[src/rtl/lcd_kbd_pkg.sv]
// Shared constants, writer state encoding and PS/2 set-2 scan-code translation
// for the keyboard-to-LCD write path.
package lcd_kbd_pkg;

   localparam logic [7:0] SC_BREAK    = 8'hF0;
   localparam logic [7:0] SC_EXT      = 8'hE0;
   localparam logic [7:0] CMD_LINE0   = 8'h80;
   localparam logic [7:0] CMD_LINE1   = 8'hC0;
   // ASCII LF never comes out of the character map, so it is free to mark Enter.
   localparam logic [7:0] TOK_NEWLINE = 8'h0A;

   typedef enum logic [2:0] {
      ST_IDLE,
      ST_ISSUE,
      ST_WAIT_ACK,
      ST_WAIT_DONE,
      ST_CURSOR_ISSUE,
      ST_CURSOR_ACK,
      ST_CURSOR_DONE
   } wr_state_e;

   typedef struct packed {
      logic       valid;
      logic [7:0] ch;
   } xlate_t;

   function automatic logic [7:0] cursor_cmd(input logic line);
      return line ? CMD_LINE1 : CMD_LINE0;
   endfunction

   function automatic xlate_t scan_to_ascii(input logic [7:0] sc);
      xlate_t r;
      r.valid = 1'b1;
      r.ch    = 8'h00;
      case (sc)
         8'h1C: r.ch = "A";
         8'h32: r.ch = "B";
         8'h21: r.ch = "C";
         8'h23: r.ch = "D";
         8'h24: r.ch = "E";
         8'h2B: r.ch = "F";
         8'h34: r.ch = "G";
         8'h33: r.ch = "H";
         8'h43: r.ch = "I";
         8'h3B: r.ch = "J";
         8'h42: r.ch = "K";
         8'h4B: r.ch = "L";
         8'h3A: r.ch = "M";
         8'h31: r.ch = "N";
         8'h44: r.ch = "O";
         8'h4D: r.ch = "P";
         8'h15: r.ch = "Q";
         8'h2D: r.ch = "R";
         8'h1B: r.ch = "S";
         8'h2C: r.ch = "T";
         8'h3C: r.ch = "U";
         8'h2A: r.ch = "V";
         8'h1D: r.ch = "W";
         8'h22: r.ch = "X";
         8'h35: r.ch = "Y";
         8'h1A: r.ch = "Z";
         8'h45: r.ch = "0";
         8'h16: r.ch = "1";
         8'h1E: r.ch = "2";
         8'h26: r.ch = "3";
         8'h25: r.ch = "4";
         8'h2E: r.ch = "5";
         8'h36: r.ch = "6";
         8'h3D: r.ch = "7";
         8'h3E: r.ch = "8";
         8'h46: r.ch = "9";
         8'h29: r.ch = 8'h20;
         8'h5A: r.ch = TOK_NEWLINE;
         default: r.valid = 1'b0;
      endcase
      return r;
   endfunction

endpackage

[src/rtl/kbd_char_fifo.sv]
// Synchronous character FIFO; a pop in the same cycle as a push on a full
// buffer frees the slot first so the push is accepted.
module kbd_char_fifo #(
   parameter int DEPTH = 8,
   parameter int WIDTH = 8
) (
   input  logic             clk,
   input  logic             i_rst,
   input  logic             i_push,
   input  logic [WIDTH-1:0] i_wdata,
   input  logic             i_pop,
   output logic [WIDTH-1:0] o_rdata,
   output logic             o_full,
   output logic             o_empty
);

   localparam int AW = $clog2(DEPTH);

   logic [AW:0]      r_wr_ptr;
   logic [AW:0]      r_rd_ptr;
   logic [WIDTH-1:0] r_mem [DEPTH];
   logic             w_do_pop;
   logic             w_do_push;

   assign o_empty   = (r_wr_ptr == r_rd_ptr);
   assign o_full    = (r_wr_ptr[AW] != r_rd_ptr[AW]) &&
                      (r_wr_ptr[AW-1:0] == r_rd_ptr[AW-1:0]);
   assign w_do_pop  = i_pop && !o_empty;
   assign w_do_push = i_push && (!o_full || w_do_pop);
   assign o_rdata   = r_mem[r_rd_ptr[AW-1:0]];

   // NOTE: sequential state uses <= so every register samples pre-edge values.
   always_ff @(posedge clk) begin
      if (i_rst) begin
         r_wr_ptr <= '0;
         r_rd_ptr <= '0;
      end else begin
         if (w_do_push) r_wr_ptr <= r_wr_ptr + 1'b1;
         if (w_do_pop)  r_rd_ptr <= r_rd_ptr + 1'b1;
      end
   end

   // NOTE: storage is not reset; the pointers alone define which entries are valid.
   always_ff @(posedge clk) begin
      if (w_do_push) r_mem[r_wr_ptr[AW-1:0]] <= i_wdata;
   end

endmodule

[src/rtl/lcd_write_scheduler.sv]
// Decodes released PS/2 keys into characters, buffers them and writes them to
// an HD44780-style LCD driver with line wrapping and ack timeout.
module lcd_write_scheduler
   import lcd_kbd_pkg::*;
#(
   parameter int FIFO_DEPTH  = 8,
   parameter int LINE_LEN    = 16,
   parameter int ACK_TIMEOUT = 255
) (
   input  logic       clk,
   input  logic       internal_reset,
   input  logic [7:0] scan_code,
   input  logic       scan_valid,
   input  logic       lcd_busy,
   output logic [7:0] lcd_data,
   output logic       lcd_rs,
   output logic       lcd_start,
   output logic       overflow,
   output logic       ack_error
);

   localparam int COL_W = $clog2(LINE_LEN + 1);
   localparam int ACK_W = $clog2(ACK_TIMEOUT + 1);
   localparam logic [COL_W-1:0] COL_LAST = COL_W'(LINE_LEN - 1);
   localparam logic [ACK_W-1:0] ACK_LAST = ACK_W'(ACK_TIMEOUT - 1);

   wr_state_e        r_state;
   wr_state_e        w_state_nxt;
   logic [7:0]       r_data;
   logic [7:0]       w_data_nxt;
   logic             r_rs;
   logic             w_rs_nxt;
   logic [COL_W-1:0] r_col;
   logic [COL_W-1:0] w_col_nxt;
   logic             r_line;
   logic             w_line_nxt;
   logic [ACK_W-1:0] r_ack_cnt;
   logic [ACK_W-1:0] w_ack_cnt_nxt;
   logic             r_ack_error;
   logic             w_ack_error_nxt;
   logic             r_overflow;
   logic             r_brk;
   logic             r_ext;

   xlate_t           w_xlate;
   logic             w_is_prefix;
   logic             w_push;
   logic             w_pop;
   logic             w_full;
   logic             w_empty;
   logic [7:0]       w_head;

   // ---------------- scan-code decoder ----------------
   assign w_is_prefix = (scan_code == SC_BREAK) || (scan_code == SC_EXT);
   assign w_xlate     = scan_to_ascii(scan_code);
   assign w_push      = scan_valid && !w_is_prefix && r_brk && !r_ext && w_xlate.valid;

   always_ff @(posedge clk) begin
      if (internal_reset) begin
         r_brk <= 1'b0;
         r_ext <= 1'b0;
      end else if (scan_valid) begin
         if (scan_code == SC_BREAK) begin
            r_brk <= 1'b1;
         end else if (scan_code == SC_EXT) begin
            r_ext <= 1'b1;
         end else begin
            r_brk <= 1'b0;
            r_ext <= 1'b0;
         end
      end
   end

   kbd_char_fifo #(
      .DEPTH (FIFO_DEPTH),
      .WIDTH (8)
   ) u_fifo (
      .clk     (clk),
      .i_rst   (internal_reset),
      .i_push  (w_push),
      .i_wdata (w_xlate.ch),
      .i_pop   (w_pop),
      .o_rdata (w_head),
      .o_full  (w_full),
      .o_empty (w_empty)
   );

   always_ff @(posedge clk) begin
      if (internal_reset)                  r_overflow <= 1'b0;
      else if (w_push && w_full && !w_pop) r_overflow <= 1'b1;
   end

   // ---------------- writer FSM ----------------
   always_ff @(posedge clk) begin
      if (internal_reset) begin
         r_state     <= ST_IDLE;
         r_data      <= 8'h00;
         r_rs        <= 1'b0;
         r_col       <= '0;
         r_line      <= 1'b0;
         r_ack_cnt   <= '0;
         r_ack_error <= 1'b0;
      end else begin
         r_state     <= w_state_nxt;
         r_data      <= w_data_nxt;
         r_rs        <= w_rs_nxt;
         r_col       <= w_col_nxt;
         r_line      <= w_line_nxt;
         r_ack_cnt   <= w_ack_cnt_nxt;
         r_ack_error <= w_ack_error_nxt;
      end
   end

   always_comb begin
      // NOTE: every output of this block gets a default first so no latch is inferred.
      w_state_nxt     = r_state;
      w_data_nxt      = r_data;
      w_rs_nxt        = r_rs;
      w_col_nxt       = r_col;
      w_line_nxt      = r_line;
      w_ack_cnt_nxt   = r_ack_cnt;
      w_ack_error_nxt = r_ack_error;
      w_pop           = 1'b0;

      case (r_state)
         ST_IDLE: begin
            if (!w_empty && !lcd_busy) begin
               w_pop = 1'b1;
               if (w_head == TOK_NEWLINE) begin
                  w_line_nxt  = !r_line;
                  w_col_nxt   = '0;
                  w_rs_nxt    = 1'b0;
                  w_data_nxt  = cursor_cmd(!r_line);
                  w_state_nxt = ST_CURSOR_ISSUE;
               end else begin
                  w_rs_nxt    = 1'b1;
                  w_data_nxt  = w_head;
                  w_state_nxt = ST_ISSUE;
               end
            end
         end

         ST_ISSUE: begin
            w_ack_cnt_nxt = '0;
            w_state_nxt   = ST_WAIT_ACK;
         end

         ST_WAIT_ACK: begin
            if (lcd_busy) begin
               w_state_nxt = ST_WAIT_DONE;
            end else if (r_ack_cnt == ACK_LAST) begin
               w_ack_error_nxt = 1'b1;
               w_state_nxt     = ST_IDLE;
            end else begin
               w_ack_cnt_nxt = r_ack_cnt + 1'b1;
            end
         end

         ST_WAIT_DONE: begin
            if (!lcd_busy) begin
               if (r_col == COL_LAST) begin
                  // Line full: wrap to the other line before taking the next character.
                  w_line_nxt  = !r_line;
                  w_col_nxt   = '0;
                  w_rs_nxt    = 1'b0;
                  w_data_nxt  = cursor_cmd(!r_line);
                  w_state_nxt = ST_CURSOR_ISSUE;
               end else begin
                  w_col_nxt   = r_col + 1'b1;
                  w_state_nxt = ST_IDLE;
               end
            end
         end

         ST_CURSOR_ISSUE: begin
            w_ack_cnt_nxt = '0;
            w_state_nxt   = ST_CURSOR_ACK;
         end

         ST_CURSOR_ACK: begin
            if (lcd_busy) begin
               w_state_nxt = ST_CURSOR_DONE;
            end else if (r_ack_cnt == ACK_LAST) begin
               w_ack_error_nxt = 1'b1;
               w_state_nxt     = ST_IDLE;
            end else begin
               w_ack_cnt_nxt = r_ack_cnt + 1'b1;
            end
         end

         ST_CURSOR_DONE: begin
            if (!lcd_busy) w_state_nxt = ST_IDLE;
         end

         default: w_state_nxt = ST_IDLE;
      endcase
   end

   assign lcd_start = (r_state == ST_ISSUE) || (r_state == ST_CURSOR_ISSUE);
   assign lcd_data  = r_data;
   assign lcd_rs    = r_rs;
   assign overflow  = r_overflow;
   assign ack_error = r_ack_error;

endmodule

[config.mk]
export PLATFORM = ihp-sg13g2
export DESIGN_NAME = lcd_write_scheduler
export DESIGN_NICKNAME = d
export VERILOG_FILES = /design/src/rtl/lcd_kbd_pkg.sv /design/src/rtl/kbd_char_fifo.sv /design/src/rtl/lcd_write_scheduler.sv
export SDC_FILE = /design/constraint.sdc
export NUM_CORES = 1
export LEC_CHECK = 0
export ABC_AREA = 0
export BUFFER_PORTS_ARGS = -buffer_cell sg13g2_buf_4
export CAP_MARGIN = 5
export CORE_MARGIN = 24
export CORE_UTILIZATION = 62
export DETAILED_ROUTE_END_ITERATION = 10
export PLACE_DENSITY = 0.82
export SKIP_LAST_GASP = 1
export SYNTH_ARGS = -nofsm -noshare
export SYNTH_HDL_FRONTEND = slang
export SYNTH_SLANG_ARGS = --single-unit
[constraint.sdc]
create_clock -name clk -period 2.18 [get_ports clk]
set_clock_uncertainty 0.05 [all_clocks]
set_input_delay 0.436 -clock clk [delete_from_list [all_inputs] [get_ports clk]]
set_output_delay 0.436 -clock clk [all_outputs]
set_load 0.01 [all_outputs]
# Yosys cells after proc, flatten, opt, wreduce, memory -nomap -nowiden
# Memories as Yosys holds them, arrays and structs flattened. A register that Yosys moved wholly into a read port is not among the register bits.
# Index checks and enable logic that the tools add are counted.
[word_totals]
regBits = 38
mem_bits_rw = 56
input_bits = 12
mem_count = 1
[memory_table]
columns = ["name", "depth", "width", "read_ports", "rd_ports_with_merged_regs", "wr", "line_no", "text"]
rows = [
  ["u_fifo.r_mem", 8, 7, 1, 1, 1, "kbd_char_fifo.sv:21", "logic [WIDTH-1:0] r_mem [DEPTH];"],
]
[op_classes]
n_addsub = 4
n_eq_ne = 60
muxes = 44
bitwise = 2
n_reduce_logical = 34
[ops]
columns = ["operator", "count"]
rows = [
  ["$pmux 7 s38", 1],
  ["$eq 8x6->1 const B", 23],
  ["$eq 8x7->1 const B", 8],
  ["$eq 8x5->1 const B", 7],
  ["$mux 8", 6],
  ["$reduce_or 38->1", 1],
  ["$pmux 8 s2", 2],
  ["$mux 3", 10],
  ["$eq 8x8->1 const B", 3],
  ["$pmux 3 s7", 1],
  ["$mux 5", 4],
  ["$mux 1", 16],
  ["$ne 2x2->1 const B", 8],
  ["$logic_and 1x1->1", 10],
  ["$pmux 5 s2", 1],
  ["$eq 3x3->1 const B", 3],
  ["$reduce_and 3->1", 3],
  ["$add 4x1->4 const B", 2],
  ["$add 8x1->8 const B", 1],
  ["$eq 8x4->1 const B", 1],
  ["$reduce_and 4->1", 2],
  ["$logic_not 1->1", 7],
  ["$mux 7", 1],
  ["$eq 3x2->1 const B", 2],
  ["14 further kinds", 21],
]

# Depth between registers and ports, before layout
# Gate-level depths: netlist of run 1.
[depth]
word_depth = 10
ltp_mapped = 11

# Hierarchy
# From an unflattened synthesis of run 1, not the netlist that was laid out.
[hier_totals]
cells_unflattened = 616
area_unflattened_um2 = 11127.0
[modules_own_cells]
columns = ["mod", "n_inst", "cells_each", "area_each_um2", "seq_area_each_um2"]
rows = [
  ["kbd_char_fifo", 1, 269, 6631.6, 3674.2],
  ["lcd_write_scheduler", 1, 347, 4495.4, 1469.7],
]

# Worst setup path before layout of run 1
# No wires, ideal clock.
[synth_path]
path_kind = "input to register"
start = "input scan_code[6]"
end = "memory u_fifo.r_mem[2][6] (netlist bit)"
setup_time_ps = 123
arrival_time_ps = 1645
required_time_ps = 2007
path_slack_ps = 362
cell_stages = 11
path_buffers = 4
path_cell_list = "buf_8 -> or2_2 -> buf_8 -> or4_1 -> o21ai_1 -> a221oi_1 -> nand3_1 -> buf_4 -> and4_1 -> buf_8 -> mux2_1"
[synth_via]
elab_chain_cells = 10
word_cells_on_any_way = 52
[synth_rtl]
columns = ["element", "line_no", "text"]
rows = [
  ["start, declared", "lcd_write_scheduler.sv:12", "input logic [7:0] scan_code,"],
  ["parallel branches: the longest is 10 deep, another holds $reduce_or 38->1", "n/a", ""],
  ["end, declared", "kbd_char_fifo.sv:21", ""],
]
# Several ways; the timed one is not identified.

==> flow_summary.json, run 1 <==
{
  "holdCritPathClass": "input pin to register",
  "via_per_inst": 6.25,
  "yosys.area.top_type_share_pct": 45.4,
  "grt_antenna_before_repair": 0,
  "min_period_ps": 1970,
  "dieHeight_um": 178,
  "grt_setup_unrepaired": "false",
  "drv_cap": 0,
  "worst_path_max_delay_cell": "dfrbpq_1",
  "synthesis.area_um2": 10500,
  "port_buffers": 23,
  "insertedDiodeCount": 0,
  "wl_per_cell_um": 25.0,
  "cp.required_ps": 2330,
  "worst_slew_pin_slew_ps": 428,
  "power_mw": 3.68,
  "routed_wirelength_mm": 17.7,
  "synth-seq-cells": 97,
  "tapCellCount": 0,
  "worstRegToRegCells": 8,
  "crit_type": "register to register",
  "fanout_violations": 1,
  "ys_top_cells_by_area": "dfrbpq_1 (45%), mux2_1 (12%), mux4_1 (5.1%)",
  "fin_crit_sh_pct": 90.2,
  "fmax_mhz": 508,
  "root_buffer": "buf_4",
  "critPathCapture": "r_line$_SDFFE_PP0P_",
  "grt_max_degree": 17,
  "fin_util_pct": 71.4,
  "setup_viol": 0,
  "hold_viol_final": 0,
  "rrSetupSlack_ps": 210,
  "design_area_um2": 11500,
  "critPathArrivalTime_ps": 2120,
  "rows": 33,
  "violations": "fanout limit",
  "synth_top_area_cell": "dfrbpq_1",
  "cts.htree.levels": 4,
  "outcome": "finished, violations left",
  "place_congestion": 0.497,
  "placed_area_um2": 11100,
  "final_nets": 707,
  "r2r_end": "r_line$_SDFFE_PP0P_",
  "synth_common_cells": "dfrbpq_1 (97), mux2_1 (67), nor2_1 (55)",
  "power_density_nw_per_um2": 319,
  "vias": 4425,
  "ys_warn_count": 1,
  "critical_path.top_delay_family": "simple AND/OR/NAND/NOR gates",
  "core_um2": 16200,
  "critPathMaxStageDelay_ps": 430,
  "grt-ovfl-total": 0,
  "pin_count": 24,
  "clk_latency_ps": 340,
  "fillerInstances": 708,
  "peakVddDrop_uv": 3580,
  "cp.depth": 8,
  "syn_avg_cell_area_um2": 18.7,
  "dp.final_hpwl_mm": 13.6,
  "firstDrtPassIters": 4,
  "drive_above_1_share_pct": 9.04,
  "worstSetupStartpointType": "register",
  "die-area_um2": 31700,
  "drc": 0,
  "globalRouteTotalUtil_pct": 7.88,
  "maxSlewHeadroom_pct": 82.9,
  "clk_pin_slew_ps": 40,
  "postCtsSetupRepairBufs": 0,
  "cts_made_buffers": 17,
  "grt_pass1_wl_mm": 29.1,
  "clk_path_buf_depth": 2,
  "drv_slew": 0,
  "leakagePower_nw": 354,
  "synthMostInstantiatedCell": "dfrbpq_1",
  "ctsHoldBuffers": 0,
  "crit_chain": "buf_1 > mux4_1 > nor2_1 > a21oi_1 > nor3_2 > nor2_1 > or3_1 > a21oi_1",
  "fp.dieW_um": 178,
  "synthToLayoutAreaGrowth_pct": 10.3,
  "synth-main-ff-cell": "dfrbpq_1",
  "synth_cells": 561,
  "multi_input_area_um2": 4780,
  "regArea_um2": 4750,
  "worstPathMaxFanout": 8,
  "path_buf_inv": 1,
  "start_util_pct": 64.8,
  "cts.sink_count": 97,
  "cts_tree": "done",
  "ys_types": 41,
  "first_global_vias": 4439,
  "whs_ps": 208,
  "drtAntennaViolNets": 0,
  "cts_resized": 0,
  "drtIter0Drc": 341,
  "yosysSeqAreaShare_pct": 45.4,
  "fin_tns_setup_ps": 0,
  "cp-end-kind": "register"
}
==> registers in the layout, summed over array words and instances (netlist names), named ones only <==
register,count
r_line,1
u_fifo.r_wr_ptr,4
lcd_data,8
lcd_rs,1
r_col,5
u_fifo.r_mem,56
r_ext,1
r_ack_cnt,8
r_state,3
overflow,1
r_brk,1
u_fifo.r_rd_ptr,4
ack_error,1
==> final cells by class <==
type | count | share of cell area (%)
clock buffers | 17 | 3.39
repair buffers | 70 | 6.03
inverters | 24 | 1.24
tie cells | 97 | 6.10
multi-input cells | 388 | 41.4
clock inverters | 15 | 0.707
flip-flops and latches | 97 | 41.1
==> worst min path at each step <==
| stage | to | start | cells past startpoint | slack, ps |
|---|---|---|---|---|
| 2_1_floorplan | r_col[4]$_SDFFE_PP0P_ | r_col[4]$_SDFFE_PP0P_ | 2 | 200 |
| 3_3_place_gp | r_col[4]$_SDFFE_PP0P_ | r_col[4]$_SDFFE_PP0P_ | 2 | 210 |
| 3_5_place_dp | r_col[4]$_SDFFE_PP0P_ | r_col[4]$_SDFFE_PP0P_ | 2 | 210 |
| 4_1_cts | ack_error$_SDFFE_PP0P_ | internal_reset | 2 | 190 |
| 5_1_grt | r_state[0]$_SDFFE_PP0P_ | internal_reset | 2 | 180 |
| 6_report | ack_error$_SDFFE_PP0P_ | internal_reset | 2 | 210 |
==> layout by cell type (no fill, tap or decap), types with 15 or more instances in the layout <==
cell type / netlist / layout
nand2_1: 25 / 25
mux2_1: 67 / 67
buf_1: 17 / 38
nor2_1: 55 / 55
o21ai_1: 31 / 31
tiehi: 1 / 97
buf_4: 14 / 25
nor3_1: 15 / 15
inv_1: 21 / 36
dfrbpq_1: 97 / 97
buf_8: 12 / 16
nand3_1: 25 / 25
a21oi_1: 28 / 28
==> metrics by stage <==
stage | std cells | worst slack (ps)
floorplan | 657 | 362
global placement | 676 | 133
detailed placement | 676 | 29.2
CTS | 708 | 193
global route | 708 | 27.0
finish | 708 | 213
==> power breakdown <==
group	internal [mW]	switching (mW)
registers	2.42	0.0100
clock network	0.575	0.454
logic	0.0787	0.144
==> logic make-up (layout without fill, tap and decap cells) <==
kind of cell / after synthesis / after routing / synth area share [%]
AOI/OAI and AO/OA: 85 / 85 / 8.14
xor gates and xnor gates: 19 / 19 / 2.63
buffers and inverters: 75 / 126 / 8.92
DFF: 97 / 97 / 45.4
muxes: 81 / 81 / 16.7
other: 1 / 97 / 0.0693
and+or+nand+nor: 203 / 203 / 18.2
==> per-layer routing <==
layer   up-vias  wire length (um)  global-route usage, %
Metal1     2255                 -                      -
Metal2     1980              9880                   22.0
Metal3      185              6890                   10.6
Metal4        5               930                  0.258
Metal5        -                12                      0
Note: power is estimated with default switching activity, not from simulation.
==> run 2, diff against run 1 <==
--- a/config.mk
+++ b/config.mk
@@ -8,10 +8,10 @@
 export ABC_AREA = 0
 export BUFFER_PORTS_ARGS = -buffer_cell sg13g2_buf_4
 export CAP_MARGIN = 5
-export CORE_MARGIN = 24
+export CORE_MARGIN = 20
 export CORE_UTILIZATION = 62
 export DETAILED_ROUTE_END_ITERATION = 10
-export PLACE_DENSITY = 0.82
+export PLACE_DENSITY_LB_ADDON = 0.3
 export SKIP_LAST_GASP = 1
 export SYNTH_ARGS = -nofsm -noshare
 export SYNTH_HDL_FRONTEND = slang
==> run 2 against run 1 <==
- highest routed layer is now Metal4
- combinational power about the same
- worst setup slack improved by 160 ps
- global-route usage increased by 0.65 points
- register-to-register slack improved by 160 ps
- total power decreased by 0.17%
- critical path type unchanged
- cell count unchanged
- the flow still finishes with violations (fanout limit)
- first-iteration DRC count decreased by 29%
- wire length decreased by 2.4%
==> flow_summary.json, run 2 (synthesized netlist as in run 1, its figures left out) <==
{
  "drv_slew": 0,
  "leakagePower_nw": 355,
  "synthToLayoutAreaGrowth_pct": 10.3,
  "fin_crit_sh_pct": 83.0,
  "grt_pass1_wl_mm": 28.6,
  "fin_tns_setup_ps": 0,
  "postCtsSetupRepairBufs": 0,
  "maxSlewHeadroom_pct": 81.7,
  "clk_latency_ps": 330,
  "hold_viol_final": 0,
  "fillerInstances": 711,
  "crit_type": "register to register",
  "drc": 0,
  "cts_tree": "done",
  "firstDrtPassIters": 4,
  "routed_wirelength_mm": 17.3,
  "cts.htree.levels": 4,
  "globalRouteTotalUtil_pct": 8.54,
  "grt_antenna_before_repair": 0,
  "core_um2": 16200,
  "place_congestion": 0.487,
  "cp-end-kind": "register",
  "tapCellCount": 0,
  "critPathArrivalTime_ps": 1970,
  "multi_input_area_um2": 4780,
  "pin_count": 24,
  "root_buffer": "buf_4",
  "worst_path_max_delay_cell": "dfrbpq_1",
  "via_per_inst": 6.25,
  "ctsHoldBuffers": 0,
  "vias": 4426,
  "fmax_mhz": 553,
  "cts_resized": 0,
  "cts.sink_count": 97,
  "path_common_cell": "buf_1",
  "holdCritPathClass": "input pin to register",
  "dp.final_hpwl_mm": 13.1,
  "worstRegToRegCells": 9,
  "outcome": "finished, violations left",
  "port_buffers": 23,
  "fanout_violations": 1,
  "wl_per_cell_um": 24.4,
  "grt_setup_unrepaired": "false",
  "peakVddDrop_uv": 3820,
  "worstPathMaxFanout": 7,
  "drv_cap": 0,
  "dieHeight_um": 170,
  "clk_pin_slew_ps": 40,
  "insertedDiodeCount": 0,
  "start_util_pct": 64.8,
  "grt-ovfl-total": 0,
  "rows": 33,
  "place_ws_ps": 86.2,
  "grt_max_degree": 17,
  "regArea_um2": 4750,
  "drtIter0Drc": 241,
  "power_density_nw_per_um2": 318,
  "worstSetupStartpointType": "register",
  "die-area_um2": 28900,
  "cp.required_ps": 2340,
  "min_delay_path_depth": 2,
  "final_cell_mix": "dfrbpq_1 (97), tiehi (97), mux2_1 (67)",
  "setup_viol": 0,
  "drtAntennaViolNets": 0,
  "cts_made_buffers": 17,
  "first_global_vias": 4427,
  "drive_above_1_share_pct": 8.76,
  "fp.dieW_um": 170,
  "largest_reg_flops": 56,
  "violations": "fanout limit",
  "final_nets": 707,
  "clk_path_buf_depth": 2,
  "crit_chain": "buf_1 > buf_1 > mux4_1 > mux2_1 > nand3b_1 > or4_1 > a21o_1 > a22oi_1 > nor2_1",
  "min_period_ps": 1810,
  "worst_slew_pin_slew_ps": 458,
  "setup_ws_ps": 370,
  "critPathMaxStageDelay_ps": 260
}
[run 2: critical path: cells and delay by family (launching register included)]
family,cells,cell delay [ps]
mux,2,240
buf+inv,2,440
flops,1,260
simple gates,3,400
compound gates,2,290
[run 2: metal layers]
| layer | up-vias | wire [um] | track usage (%) |
|---|---|---|---|
| Metal1 | 2257 | - | - |
| Metal2 | 2037 | 9810 | 23.9 |
| Metal3 | 132 | 6900 | 11.7 |
| Metal4 | 0 | 583 | 0 |
| Metal5 | - | 0 | 0 |
[run 2: final cells by class]
type | count | share of cell area [%]
multi-input cells | 388 | 41.4
clock inverters | 15 | 0.707
flip-flops and latches | 97 | 41.1
repair buffers | 70 | 6.08
inverters | 24 | 1.24
clock buffers | 17 | 3.39
tie cells | 97 | 6.09
[run 2: through the flow]
stage	total power, mW	util (%)	cells	hold slack [ps]	area, um^2
final	3.68	71.5	708	196	11600
after global routing	3.78	71.5	708	178	11600
after CTS	3.69	71.5	708	188	11600
after detailed placement	2.67	68.5	676	216	11100
after global placement	2.67	68.5	676	215	11100
after floorplan	2.64	-	657	205	11200
[run 2: final timing paths]
kind	startpoint	endpoint	slack (ps)
hold / removal	internal_reset	overflow$_SDFFE_PP0P_	200
hold reg to reg	r_col[4]$_SDFFE_PP0P_	r_col[4]$_SDFFE_PP0P_	230
setup / recovery	register	r_col[3]$_SDFFE_PP0P_	370
setup reg to reg	register	r_col[3]$_SDFFE_PP0P_	370
[run 2: where the power goes]
group | switching (mW) | internal (mW)
clock | 0.449 | 0.574
combinational | 0.144 | 0.0780
sequential | 0.00987 | 2.42
==> run 3, diff against run 2 <==
==> constraint.sdc (replaced) <==
create_clock -name clk -period 1.85 [get_ports clk]
set_clock_uncertainty 0.05 [all_clocks]
set_input_delay 0.37 -clock clk [delete_from_list [all_inputs] [get_ports clk]]
set_output_delay 0.37 -clock clk [all_outputs]
set_load 0.01 [all_outputs]
==> run 3 against run 2 <==
- register-to-register slack got worse by 220 ps
- clock power up 21%
- the flow still finishes with violations (fanout limit)
- wire length grew 3.9%
==> flow_summary.json, run 3 (synthesized netlist as in run 1, its figures left out) <==
{
  "outcome": "finished, violations left",
  "violations": "fanout limit",
  "top_layer": "Metal5",
  "die-area_um2": 28900,
  "worst_path_max_delay_cell": "dfrbpq_1",
  "drc": 0,
  "tapCellCount": 0,
  "firstDrtPassIters": 4,
  "first_global_vias": 4532,
  "start_util_pct": 64.8,
  "fillerInstances": 674,
  "critical_path.top_delay_family": "simple AND/OR/NAND/NOR gates",
  "worstRegToRegCells": 9,
  "power_density_nw_per_um2": 363,
  "whs_ps": 151,
  "rows": 33,
  "clk_latency_ps": 340,
  "fin_crit_sh_pct": 91.9,
  "fin_tns_setup_ps": 0,
  "fp.dieW_um": 170,
  "cp.required_ps": 2030,
  "ctsHoldBuffers": 0,
  "final_cells": 748,
  "worst_slew_pin_slew_ps": 465,
  "path_buf_inv": 2,
  "grt_antenna_before_repair": 0,
  "placed_area_um2": 11600,
  "clk_pin_slew_ps": 40,
  "port_buffers": 23,
  "largest_reg_flops": 56,
  "wl_per_cell_um": 24.0,
  "drv_cap": 0,
  "globalRouteTotalUtil_pct": 8.76,
  "cts_made_buffers": 17,
  "final_cell_mix": "dfrbpq_1 (97), tiehi (97), buf_1 (68)",
  "cp-end-kind": "register",
  "leakagePower_nw": 336,
  "power_mw": 4.37,
  "rrSetupSlack_ps": 150,
  "grt_pass1_wl_mm": 29.2,
  "routed_wirelength_mm": 18.0,
  "grt-ovfl-total": 0,
  "drtAntennaViolNets": 0,
  "hold_viol_final": 0,
  "place_congestion": 0.503,
  "peakVddDrop_uv": 6830,
  "via_per_inst": 6.00,
  "drtIter0Drc": 357,
  "path_common_cell": "nor2_1",
  "clk_path_buf_depth": 2,
  "wl_metal2_mm": 10.2,
  "dieHeight_um": 170,
  "r2r_end": "r_col[2]$_SDFFE_PP0P_",
  "min_delay_path_depth": 2,
  "placedCellCount": 716,
  "drv_slew": 0,
  "synthToLayoutAreaGrowth_pct": 15.0,
  "drive_above_1_share_pct": 9.89,
  "cts.sink_count": 97,
  "cts_resized": 0,
  "postCtsSetupRepairBufs": 0,
  "hold_start": "internal_reset",
  "pin_count": 24,
  "dp.final_hpwl_mm": 13.7,
  "cts.htree.levels": 4,
  "crit_chain": "buf_8 > buf_1 > mux4_1 > nor2_1 > a21oi_1 > or4_1 > a21o_1 > a22oi_1 > nor2_1",
  "worstPathMaxFanout": 8,
  "fanout_violations": 1,
  "cts_tree": "done",
  "worstSetupStartpointType": "register",
  "fmax_mhz": 588,
  "final_nets": 747,
  "grt_max_degree": 17,
  "vias": 4490,
  "min_period_ps": 1700,
  "root_buffer": "buf_4",
  "worstHoldEndpoint": "r_ack_cnt[0]$_SDFFE_PP0P_",
  "critPathArrivalTime_ps": 1880,
  "setup_viol": 0,
  "design_area_um2": 12000,
  "wl_metal3_mm": 7.00,
  "critPathMaxStageDelay_ps": 270,
  "crit_type": "register to register",
  "grt_setup_unrepaired": "false",
  "wl_metal4_um": 774,
  "holdCritPathClass": "input pin to register",
  "insertedDiodeCount": 0,
  "maxSlewHeadroom_pct": 81.4,
  "core_um2": 16200
}
run 3: per-stage QoR:
| stage | utilization (%) | setup WS, ps |
|---|---|---|
| 5_1_grt | 74.5 | 30.1 |
| 6_report | 74.5 | 149 |
| 3_5_place_dp | 71.5 | -55.6 |
| 2_1_floorplan | - | 98.2 |
| 3_3_place_gp | 71.5 | -20.2 |
| 4_1_cts | 74.5 | 156 |
run 3: metal layers:
| layer | track usage [%] | vias up |
|---|---|---|
| Metal1 | - | 2336 |
| Metal2 | 24.5 | 1991 |
| Metal3 | 11.9 | 161 |
| Metal4 | 0.255 | 2 |
| Metal5 | 0 | - |
run 3: worst reg2reg max path, stage delays in order, from the launching register on:
cell and delay (ps):
dfrbpq_1 270, buf_8 140, buf_1 110, mux4_1 260
nor2_1 70, a21oi_1 100, or4_1 260, a21o_1 170
a22oi_1 100, nor2_1 50
run 3: worst max-delay path by stage:
stage,start,end,slack (ps),depth (start not counted)
floorplan,scan_code[6],u_fifo.r_mem[2][6]$_DFFE_PP_,100,11
global placement,scan_code[7],u_fifo.r_mem[2][5]$_DFFE_PP_,-20,10
detailed placement,scan_code[7],u_fifo.r_mem[1][1]$_DFFE_PP_,-60,10
CTS,register,r_line$_SDFFE_PP0P_,160,9
global route,register,r_line$_SDFFE_PP0P_,30,9
finish,register,r_col[2]$_SDFFE_PP0P_,150,9
run 3: cell type report:
class / instances / area [um^2] / area share, %
clock buffer: 17 / 392 / 3.25
clock inverter: 15 / 81.6 / 0.678
inverter: 24 / 143 / 1.19
multi-input combinational: 388 / 4780 / 39.7
sequential: 97 / 4750 / 39.5
tie: 97 / 704 / 5.85
timing repair buffer: 110 / 1190 / 9.87
run 3: report_power, final:
group	switching [mW]	internal, mW	total, mW
clock	0.551	0.678	1.23
sequential	0.0102	2.85	2.86
combinational	0.176	0.105	0.281
total	0.737	3.64	4.37
